--- src/rtl/piso_serializer.sv ---
// Parallel-in / serial-out converter with a one-word holding register so that
// consecutive words stream out with no idle cycle between them.
module piso_serializer #(
  parameter int WIDTH     = 8,
  parameter bit MSB_FIRST = 1'b1
) (
  input  logic             clk,
  input  logic             rstn,
  input  logic [WIDTH-1:0] din,
  input  logic             din_valid,
  output logic             din_ready,
  output logic             x,
  output logic             x_valid,
  output logic             word_done,
  output logic             busy
);

  localparam int CW = $clog2(WIDTH);
  localparam logic [CW-1:0] LAST     = CW'(WIDTH - 1);
  localparam logic [CW-1:0] PRE_LAST = CW'(WIDTH - 2);

  typedef enum logic {IDLE, SHIFT} state_t;

  state_t           state, state_nxt;
  logic [WIDTH-1:0] sreg, sreg_nxt;
  logic [WIDTH-1:0] hold, hold_nxt;
  logic [CW-1:0]    cnt, cnt_nxt;
  logic             hold_full, hold_full_nxt;
  logic             x_nxt, x_valid_nxt, word_done_nxt, busy_nxt;
  logic             xfer, load;
  logic [WIDTH-1:0] load_word;

  function automatic logic head_bit(input logic [WIDTH-1:0] w);
    return MSB_FIRST ? w[WIDTH-1] : w[0];
  endfunction

  function automatic logic [WIDTH-1:0] advance(input logic [WIDTH-1:0] w);
    if (MSB_FIRST) return {w[WIDTH-2:0], 1'b0};
    else           return {1'b0, w[WIDTH-1:1]};
  endfunction

  assign din_ready = ~hold_full & rstn;
  assign xfer      = din_valid & din_ready;

  // sreg holds the bits not yet presented; the bit on x lives in the x register.
  always_comb begin
    state_nxt     = state;
    sreg_nxt      = sreg;
    hold_nxt      = hold;
    cnt_nxt       = cnt;
    hold_full_nxt = hold_full;
    x_nxt         = 1'b0;
    x_valid_nxt   = 1'b0;
    word_done_nxt = 1'b0;
    busy_nxt      = 1'b0;
    load          = 1'b0;
    load_word     = din;
    case (state)
      IDLE: begin
        if (xfer) load = 1'b1;
      end
      SHIFT: begin
        if (cnt != LAST) begin
          x_nxt         = head_bit(sreg);
          sreg_nxt      = advance(sreg);
          cnt_nxt       = cnt + 1'b1;
          x_valid_nxt   = 1'b1;
          busy_nxt      = 1'b1;
          word_done_nxt = (cnt == PRE_LAST);
          if (xfer) begin
            hold_nxt      = din;
            hold_full_nxt = 1'b1;
          end
        end else if (hold_full) begin
          load          = 1'b1;
          load_word     = hold;
          hold_full_nxt = 1'b0;
        end else if (xfer) begin
          load = 1'b1;
        end else begin
          state_nxt = IDLE;
        end
      end
      default: state_nxt = IDLE;
    endcase
    if (load) begin
      state_nxt     = SHIFT;
      sreg_nxt      = advance(load_word);
      cnt_nxt       = '0;
      x_nxt         = head_bit(load_word);
      x_valid_nxt   = 1'b1;
      busy_nxt      = 1'b1;
      word_done_nxt = 1'b0;
    end
  end

  always_ff @(posedge clk or negedge rstn) begin
    if (!rstn) begin
      state     <= IDLE;
      sreg      <= '0;
      hold      <= '0;
      cnt       <= '0;
      hold_full <= 1'b0;
      x         <= 1'b0;
      x_valid   <= 1'b0;
      word_done <= 1'b0;
      busy      <= 1'b0;
    end else begin
      state     <= state_nxt;
      sreg      <= sreg_nxt;
      hold      <= hold_nxt;
      cnt       <= cnt_nxt;
      hold_full <= hold_full_nxt;
      x         <= x_nxt;
      x_valid   <= x_valid_nxt;
      word_done <= word_done_nxt;
      busy      <= busy_nxt;
    end
  end

endmodule

--- config.mk ---
export PLATFORM = asap7
export DESIGN_NAME = piso_serializer
export DESIGN_NICKNAME = d
export VERILOG_FILES = /design/src/rtl/piso_serializer.sv
export SDC_FILE = /design/constraint.sdc
export NUM_CORES = 1
export LEC_CHECK = 0
export BUFFER_PORTS_ARGS = -buffer_cell BUFx2_ASAP7_75t_R
export CAP_MARGIN = 0
export CELL_PAD_IN_SITES_DETAIL_PLACEMENT = 0
export CELL_PAD_IN_SITES_GLOBAL_PLACEMENT = 1
export CORE_MARGIN = 1.2
export CORE_UTILIZATION = 35
export CORNER = BC
export CTS_CLUSTER_DIAMETER = 20
export DETAILED_ROUTE_END_ITERATION = 10
export PLACE_DENSITY_LB_ADDON = 0.1
export SETUP_SLACK_MARGIN = 30.0
export SYNTH_ARGS = -nofsm -noshare
export SYNTH_HDL_FRONTEND = slang
export SYNTH_SLANG_ARGS = --single-unit
--- constraint.sdc ---
# times in ps, capacitances in fF
create_clock -name clk -period 180 [get_ports clk]
set_input_delay 27 -clock clk [delete_from_list [all_inputs] [get_ports clk]]
set_output_delay 27 -clock clk [all_outputs]
set_load 5 [all_outputs]
; ---- Word-level counts from Yosys, hierarchy flattened
; Cells that the tools add are included.
[totals]
out_inout_bits = 5
input_bits = 11
register_bits = 24
[classes]
bitwise_logic = 4
reduce_logical = 5
muxes = 27
add_sub_neg = 1
eq_ne = 3
[op_table]
columns = cell, count
row1 = $mux W8, 6
row2 = $mux W1, 17
row3 = $mux W3, 3
row4 = $reduce_and A2 Y1, 2
row5 = $reduce_bool A2 Y1, 2
row6 = $add A3 B1 Y3 const B, 1
row7 = $eq A3 B3 Y1 const B, 1
row8 = $ne A3 B3 Y1 const B, 1
row9 = $reduce_and A3 Y1, 1
row10 = $and A1 B1 Y1, 2
row11 = $ne A2 B2 Y1 const B, 1
row12 = $not A1 Y1, 2
row13 = $pmux W1 S2, 1

; ---- Logic depth before layout (Yosys ltp)
; Gate-level depths: netlist (run 1).
[logic_depth]
depth_word = 9
depth_mapped = 7

; ---- Worst setup path after synthesis (run 1)
; OpenSTA, ideal clock, no wires.
[synth_path]
path_kind = reg2reg
startpoint = reg cnt[0]
endpoint = reg hold[7]
n_path_buf = 2
setup_time_ps = 14.6
setup_slack_ps = -1.5
path_stages_with_launch = 7
synth_period_minus_slack_ps = 181.5
t_required_ps = 165.4
arrival_ps = 166.8
path_cell_list = DFFASRHQNx1 -> NOR3x1 -> OR4x1 -> BUFx3 -> BUFx6f -> NAND2x1 -> OA21x2
[synth_via]
elab_chain_len = 2
[synth_rtl]
columns = item, line
row1 = start: declaration, 27  ; logic [CW-1:0] cnt, cnt_nxt;
row2 = start signal: assignment, 112  ; cnt <= cnt_nxt;
row3 = $ne A3 B3 Y1, 63  ; if (cnt != LAST) begin
row4 = $reduce_and A3 Y1 (no source line), --
row5 = end signal: assignment, 111  ; hold <= hold_nxt;
row6 = end: declaration, 26  ; logic [WIDTH-1:0] hold, hold_nxt;
; No other way between the ends.
; A chain may end at the register's enable or synchronous reset.

; ---- Worst setup path in the final report (run 1)
[layout_path]
startpoint = reg cnt[0]
endpoint = reg hold[0]
; The elaborated chain is that of the path after synthesis.

==> results.py, run 1 <==
metrics = {
    "critical_path": {
        "critPathTopFamily": "simple AND/OR/NAND/NOR gates",
        "crit_chain": "NOR3x1 > OR4x1 > BUFx6f > NAND2x2 > OA21x2",
        "worst_setup_path_end_kind": "register",
        "crit_arrival_ps": 194,
        "cp-start-kind": "register",
        "crit_buf_inv": 1,
        "slowest_delay_ps": 53,
        "cpMaxStageDelayCell": "DFFASRHQNx1",
        "critPathRequiredTime_ps": 203,
        "criticalPathCategory": "register to register",
        "cp_max_fo": 7,
    },
    "logic_synthesis": {
        "yosys-top-cells-count": "DFFASRHQNx1, NAND2x1, INVx1, OA21x2",
        "synth_cell_types": 28,
        "syn-instance-count": 113,
        "ys.flop_type": "DFFASRHQNx1",
        "ys_ff_latch": 22,
        "synth_top_area_cell": "DFFASRHQNx1",
        "synth_top_area_share_pct": 47.79,
        "synth.most_common_cell": "DFFASRHQNx1",
        "syn_area_per_cell_um2": 0.1544,
        "synthArstFlopShare_pct": 100.0,
        "yosysWarningCount": 1,
        "netlist_area_um2": 17.45,
        "netlist_top_cells_area": "DFFASRHQNx1, NAND2x1, OA21x2, OAI22x1, OA211x2",
        "synth_seq_area_share_pct": 47.79,
    },
    "global_route": {
        "overflow": 0,
        "grt_pass1_wl_um": 575,
        "gr-usage-all-layers_pct": 5.147,
        "grt_max_degree": 23,
        "grt_pass1_vias": 1207,
    },
    "worst_hold_path": {
        "hold_class": "input port to register",
    },
    "clock_network": {
        "cts-root-buf": "BUFx2",
        "clk_pin_slew_ps": 27,
        "clock_path_buffers": 2,
        "clk_latency_ps": 35,
        "cts_buffers": 3,
        "cts_htree_levels": 1,
        "cts.sinks": 22,
        "hold_buffers": 0,
        "cts_tree": "done",
    },
    "job": {
        "cap_violations": 0,
    },
    "die": {
        "fp.coreArea_um2": 47.02,
        "die_x_um": 9.461,
        "die-area_um2": 89.51,
        "start_util_pct": 37.12,
        "ios": 16,
        "die_h_um": 9.461,
        "num_rows": 25,
    },
    "finish": {
        "drive_gt1_share_pct": 43.53,
        "syn_to_final_growth_pct": 32.00,
        "antennaDiodeCount": 0,
        "final_nets": 183,
    },
    "sta": {
        "clock_skew_ps": 2.487,
        "setup_tns_ps": 0,
        "fin_crit_sh_pct": 95.06,
        "fmax_mhz": 5844,
        "fin_crit_ps": 171.1,
        "drv_slew": 0,
        "relSlewSlack_pct": 83.92,
        "worst_pin_slew_ps": 51.44,
        "timing.hold.ws_ps": 4.732,
        "hold_violations": 0,
        "rsz0062_at_grt": "yes",
        "finalSetupViolations": 0,
    },
    "power_and_ir_drop": {
        "peakVddDrop_mv": 9.586,
        "finalPower_uw": 1226,
        "leakagePower_uw": 0.01214,
        "p_per_area_mw_per_mm2": 53230,
    },
    "drt": {
        "ant_nets": 0,
        "drtPass1Iterations": 3,
        "viasPerCell": 5.609,
        "vias": 1234,
        "drt-wirelength-per-cell_um": 1.577,
        "wl_um": 347,
        "drc": 0,
        "drt_iter0_drc": 19,
    },
    "status": {
        "status": "finished, final reports clean",
    },
    "place": {
        "place.gp.congestion": 0.4818,
        "port_buffers": 15,
        "dp_hpwl_um": 234.1,
    },
}
-- final cells by class --
class / instances / area (µm²)
multi-input combinational: 69 / 7.640
inverter: 11 / 0.5395
clock buffer: 3 / 0.2187
timing repair buffer: 43 / 3.878
fill: 258 / 23.98
sequential: 22 / 8.340
tap: 50 / 1.458
tie: 22 / 0.9623
-- timing repair --
item                                    CTS  global route
endpoints found under the hold margin     0             0
gates cloned                              2             0
setup buffers                            16             1
pin swaps                                 9             7
endpoints found under the setup margin   22            23
resized for setup                        18             1
-- registers in the layout, summed over array words and instances, names as in the netlist --
register and flops:
word_done 1, hold 8, hold_full 1, x 1, busy 1, sreg 7, cnt 3
-- where the power goes --
part | internal (µW) | total [µW] | switching (µW)
combinational | 399 | 754 | 355
clock | 22.9 | 78.2 | 55.3
sequential | 316 | 394 | 78.2
-- per-stage QoR --
| stage | instances | cell area [µm²] | setup WS, ps | util (%) |
|---|---|---|---|---|
| floorplan | 134 | 18.72 | 3.845 | - |
| global route | 220 | 23.04 | 5.801 | 48.99 |
| CTS | 219 | 22.89 | 9.659 | 48.68 |
| detailed placement | 198 | 20.59 | 3.727 | 43.78 |
| global placement | 198 | 20.59 | 4.755 | 43.78 |
| finish | 220 | 23.04 | 8.896 | 48.99 |
-- cell families (layout without fill, tap and decap cells) --
logic type             count (synthesis)  in the layout  synth area share (%)
AOI/OAI and AO/OA                     36             36                 23.98
and+or+nand+nor                       33             33                 17.46
other                                  1             22                0.2506
DFF                                   22             22                 47.79
buffers and inverters                 21             57                 10.53
-- placed cells by master, fill, tap and decap left out, drive strengths merged --
cell / count
OR5: 1
OAI22: 6
AO21: 8
AOI22: 2
AOI211: 1
OA22: 1
OA21: 9
TIEHI: 22
BUF: 46
AND2: 1
OR3: 3
AO22: 1
NAND2: 18
OAI21: 1
OA211: 7
DFFASRHQN: 22
NOR2: 2
NOR3: 1
OR2: 1
INV: 11
AND3: 3
OR4: 3
-- routing by layer --
metal  global-route usage [%]  wire [µm]  vias up
M4                      1.379         22       13
M1                          -          -      479
M3                      10.37        176       42
M6                          0          0        0
M2                      11.46        137      700
M5                      1.769         11        0
M7                          0          0        -
-- worst paths after layout --
kind                          from       to  slack [ps]  cells past startpoint
setup / recovery            cnt[0]  hold[0]           9                      5
hold / removal              din[1]  hold[1]           5                      2
setup reg to reg            cnt[0]  hold[0]           9                      5
hold reg to reg            sreg[6]  sreg[7]          39                      1
max in group asynchronous     rstn  hold[0]         157                      2
min in group asynchronous     rstn  sreg[4]           7                      2
Power figures use the tool's default switching activity.
==> run 2: changes to the inputs <==
Settings changed: CORE_UTILIZATION 35 to 32.
==> results.py, run 2 (synthesized netlist as in run 1, its figures left out) <==
metrics = {
    "finish": {
        "final_nets": 185,
        "reg_top3": "hold: 8 flops, sreg: 7 flops, cnt: 3 flops",
        "layout_common_cells": "BUFx3, DFFASRHQNx1, TIEHIx1, BUFx2, NAND2x1",
        "largest_register_ffs": 8,
        "antennaDiodeCount": 0,
        "drive_gt1_share_pct": 43.35,
        "final_common_cell": "BUFx3",
        "syn_to_final_growth_pct": 34.25,
        "design_area_um2": 23.43,
        "top_register": "hold",
    },
    "sta": {
        "relSlewSlack_pct": 83.74,
        "clock_skew_ps": 3.684,
        "drv_slew": 0,
        "hold_violations": 0,
        "fin_crit_ps": 171.7,
        "setup_tns_ps": 0,
        "worst_pin_slew_ps": 52.03,
        "finalSetupViolations": 0,
        "timing.hold.ws_ps": 3.862,
        "fin_crit_sh_pct": 95.39,
        "fmax_mhz": 5824,
        "rsz0062_at_grt": "yes",
    },
    "critical_path": {
        "reg2reg_slack_ps": 8,
        "crit_arrival_ps": 195,
        "critPathCapture": "sreg[2]",
        "critPathRequiredTime_ps": 204,
        "reg2reg_depth": 5,
        "worstSetupStartpoint": "cnt[1]",
        "criticalPathCategory": "register to register",
        "cp-start-kind": "register",
        "worst_setup_path_end_kind": "register",
        "timing.rr.end": "sreg[2]",
        "cp_max_fo": 8,
        "regToRegStartpoint": "cnt[1]",
    },
    "drt": {
        "drt-wirelength-per-cell_um": 1.618,
        "wl_um": 364,
        "drtPass1Iterations": 3,
        "ant_nets": 0,
        "vias": 1282,
        "viasPerCell": 5.698,
        "drt_iter0_drc": 19,
        "drc": 0,
    },
    "global_route": {
        "grt_pass1_wl_um": 585,
        "grt_max_degree": 23,
        "grt_pass1_vias": 1189,
        "overflow": 0,
        "gr-usage-all-layers_pct": 4.712,
    },
    "die": {
        "die_h_um": 9.785,
        "die-area_um2": 95.75,
        "ios": 16,
        "num_rows": 26,
        "start_util_pct": 34.10,
        "fp.coreArea_um2": 51.18,
        "die_x_um": 9.785,
    },
    "place": {
        "place.gp.congestion": 0.5187,
        "dp_hpwl_um": 241.7,
        "dpl-instance-area_um2": 20.79,
        "port_buffers": 15,
    },
    "clock_network": {
        "cts_htree_levels": 1,
        "clk_latency_ps": 36,
        "cts-root-buf": "BUFx2",
        "cts_tree": "done",
        "clock_path_buffers": 2,
        "hold_buffers": 0,
        "clk_pin_slew_ps": 30,
        "cts_buffers": 3,
        "cts.sinks": 22,
    },
    "power_and_ir_drop": {
        "leakagePower_uw": 0.01242,
        "peakVddDrop_mv": 7.097,
        "p_per_area_mw_per_mm2": 54100,
    },
    "job": {
        "cap_violations": 0,
    },
    "worst_hold_path": {
        "min_path_cells": 2,
        "hold_class": "input port to register",
    },
    "status": {
        "status": "finished, final reports clean",
    },
}
run 2: cell types whose count changed in the layout (fill, tap and decap cells not counted):
cell / change
BUFx6f: +2
BUFx8: +1
NAND2x2: -3
NAND2x1: +3
BUFx3: -1
BUFx2: +1
NOR2x2: +1
NOR2x1: -1
run 2: layout make-up:
class                      instances  area [µm²]
sequential                        22       8.340
inverter                          11      0.5395
timing repair buffer              45       4.155
multi-input combinational         69       7.523
tie                               22      0.9623
clock buffer                       4      0.3937
tap                               52       1.516
fill                             273       27.75
run 2: how the worst min path moves through the flow:
| stage | from | to | slack [ps] |
|---|---|---|---|
| detailed placement | sreg[3] | sreg[4] | 39 |
| global route | din[1] | hold[1] | 2 |
| finish | din[1] | hold[1] | 4 |
| CTS | din[1] | hold[1] | 3 |
| global placement | sreg[3] | sreg[4] | 38 |
| floorplan | rstn | busy | 10 |
run 2: worst max-delay path, cell delays in order, from the launching register on:
cell	delay (ps)
DFFASRHQNx1	55
OR5x1	41
BUFx6f	18
NAND2x1	7
OA211x2	19
OA21x2	15
run 2: metrics by stage:
stage,util [%],total power (µW),cells,setup WS (ps)
floorplan,-,951.3,134,3.845
global placement,40.63,997.4,201,8.669
detailed placement,40.63,1002,201,7.250
CTS,44.53,1221,221,10.17
global route,45.78,1316,225,5.453
finish,45.78,1268,225,8.306
run 2: repair_timing:
item	in CTS	in global routing
gates cloned	1	1
gates resized for setup	10	7
endpoints found under the setup margin	21	22
setup buffers	15	3
pin swaps	12	2
run 2: report_power, final:
group / switching (µW) / leakage, µW / internal, µW / total, µW
sequential: 74.7 / 0.00259 / 316 / 390
clock: 60.2 / 0.000283 / 47.9 / 108
combinational: 361 / 0.00955 / 408 / 769
total: 496 / 0.0124 / 772 / 1270
run 2: metal layers:
metal / vias to the layer above / routed length [µm] / global-route usage (%)
M3: 61 / 176 / 9.103
M2: 724 / 151 / 11.06
M6: 0 / 0 / 0
M1: 484 / - / -
M7: - / 0 / 0
M4: 13 / 25 / 1.332
M5: 0 / 11 / 1.382
==> run 3: changes to the inputs <==
Settings changed: SETUP_SLACK_MARGIN 30.0 to 50.0.
==> results.py, run 3 (synthesized netlist as in run 1, its figures left out) <==
metrics = {
    "place": {
        "place.gp.congestion": 0.4918,
        "dp_hpwl_um": 220.9,
        "port_buffers": 15,
    },
    "clock_network": {
        "hold_buffers": 0,
        "cts-root-buf": "BUFx2",
        "cts_htree_levels": 1,
        "clk_latency_ps": 36,
        "cts_buffers": 3,
        "clk_pin_slew_ps": 30,
        "clock_path_buffers": 2,
        "cts_tree": "done",
        "cts.sinks": 22,
    },
    "finish": {
        "antennaDiodeCount": 0,
        "reg_top3": "hold: 8 flops, sreg: 7 flops, cnt: 3 flops",
        "layout_common_cells": "DFFASRHQNx1, TIEHIx1, BUFx3, BUFx2",
        "largest_register_ffs": 8,
        "top_register": "hold",
        "drive_gt1_share_pct": 45.61,
        "syn_to_final_growth_pct": 37.85,
        "final_nets": 183,
    },
    "drt": {
        "drc": 0,
        "viasPerCell": 5.673,
        "drtPass1Iterations": 2,
        "vias": 1265,
        "drt_iter0_drc": 16,
        "wl_um": 370,
        "drt-wirelength-per-cell_um": 1.659,
        "ant_nets": 0,
    },
    "die": {
        "num_rows": 26,
        "ios": 16,
        "start_util_pct": 34.10,
        "die-area_um2": 95.75,
        "fp.coreArea_um2": 51.18,
        "die_h_um": 9.785,
        "die_x_um": 9.785,
    },
    "global_route": {
        "grt_util_m3_pct": 10.09,
        "grt-busiest-layer": "M2",
        "use_m4_pct": 1.291,
        "overflow": 0,
        "grt_pass1_vias": 1200,
        "gr-usage-all-layers_pct": 4.765,
        "grt_pass1_wl_um": 589,
        "grt_max_degree": 23,
        "m2_usage_pct": 10.33,
    },
    "critical_path": {
        "cp_max_fo": 14,
        "crit_arrival_ps": 195,
        "cp-start-kind": "register",
        "worst_setup_path_end_kind": "register",
        "criticalPathCategory": "register to register",
        "critPathRequiredTime_ps": 204,
    },
    "sta": {
        "rsz0062_at_grt": "yes",
        "drv_slew": 0,
        "worst_pin_slew_ps": 51.54,
        "clock_skew_ps": 3.935,
        "fin_crit_sh_pct": 95.05,
        "relSlewSlack_pct": 83.89,
        "finalSetupViolations": 0,
        "setup_tns_ps": 0,
        "fin_crit_ps": 171.1,
        "hold_violations": 0,
        "fmax_mhz": 5845,
    },
    "status": {
        "status": "finished, final reports clean",
    },
    "power_and_ir_drop": {
        "finalPower_uw": 1348,
        "p_per_area_mw_per_mm2": 56030,
        "leakagePower_uw": 0.01351,
        "peakVddDrop_mv": 7.940,
    },
    "worst_hold_path": {
        "hold_class": "input port to register",
    },
    "job": {
        "cap_violations": 0,
    },
}
-- run 3: changes by cell type in the layout (fill, tap and decap cells not counted), sizes merged --
cell,previous run,this run
BUF,49,47
-- run 3: worst paths after layout --
check,start,endpoint,slack [ps],cells past startpoint
setup reg to reg,cnt[2],sreg[2],9,5
min in group asynchronous,rstn,cnt[1],4,2
hold / removal,din[1],hold[1],4,2
hold reg to reg,sreg[3],sreg[4],37,1
setup / recovery,cnt[2],sreg[2],9,5
max in group asynchronous,rstn,hold[3],161,2
-- run 3: layer usage --
layer,vias to the layer above,wire (µm)
M1,480,-
M2,743,155
M3,36,189
M4,6,18
M5,0,7
M6,0,0
M7,-,0
-- run 3: report_power, final --
| part | internal [µW] | switching (µW) |
|---|---|---|
| registers | 316 | 79.7 |
| clock network | 47.8 | 59.9 |
| logic | 464 | 381 |
-- run 3: final cells by class --
class / count / area (µm²)
tie: 22 / 0.9623
clock buffer: 4 / 0.3937
timing repair buffer: 43 / 4.403
multi-input combinational: 69 / 7.902
fill: 276 / 27.12
tap: 52 / 1.516
sequential: 22 / 8.340
inverter: 11 / 0.5395
-- run 3: stage by stage --
| step | worst slack, ps | hold WS [ps] | cells | util, % | instance area, µm² |
|---|---|---|---|---|---|
| after floorplan | 3.845 | 10.10 | 134 | - | 18.74 |
| after global placement | 8.883 | 38.13 | 200 | 40.48 | 20.72 |
| after detailed placement | 7.322 | 38.30 | 200 | 40.48 | 20.72 |
| after CTS | 8.887 | 3.511 | 220 | 45.98 | 23.53 |
| after global routing | 5.162 | 2.988 | 223 | 47.01 | 24.06 |
| final | 8.907 | 3.819 | 223 | 47.01 | 24.06 |
-- run 3: critical path, stage by stage, from the launching register on --
cell,delay [ps]
DFFASRHQNx1,54
OR5x1,39
BUFx6f,20
NAND2x1,9
OA211x2,19
OA21x2,16
-- run 3: timing repair --
action / in CTS / in global routing
pin swaps: 10 / 8
resized for setup: 27 / 6
gates cloned: 2 / 0
setup buffers: 14 / 3
setup endpoints to repair: 25 / 27
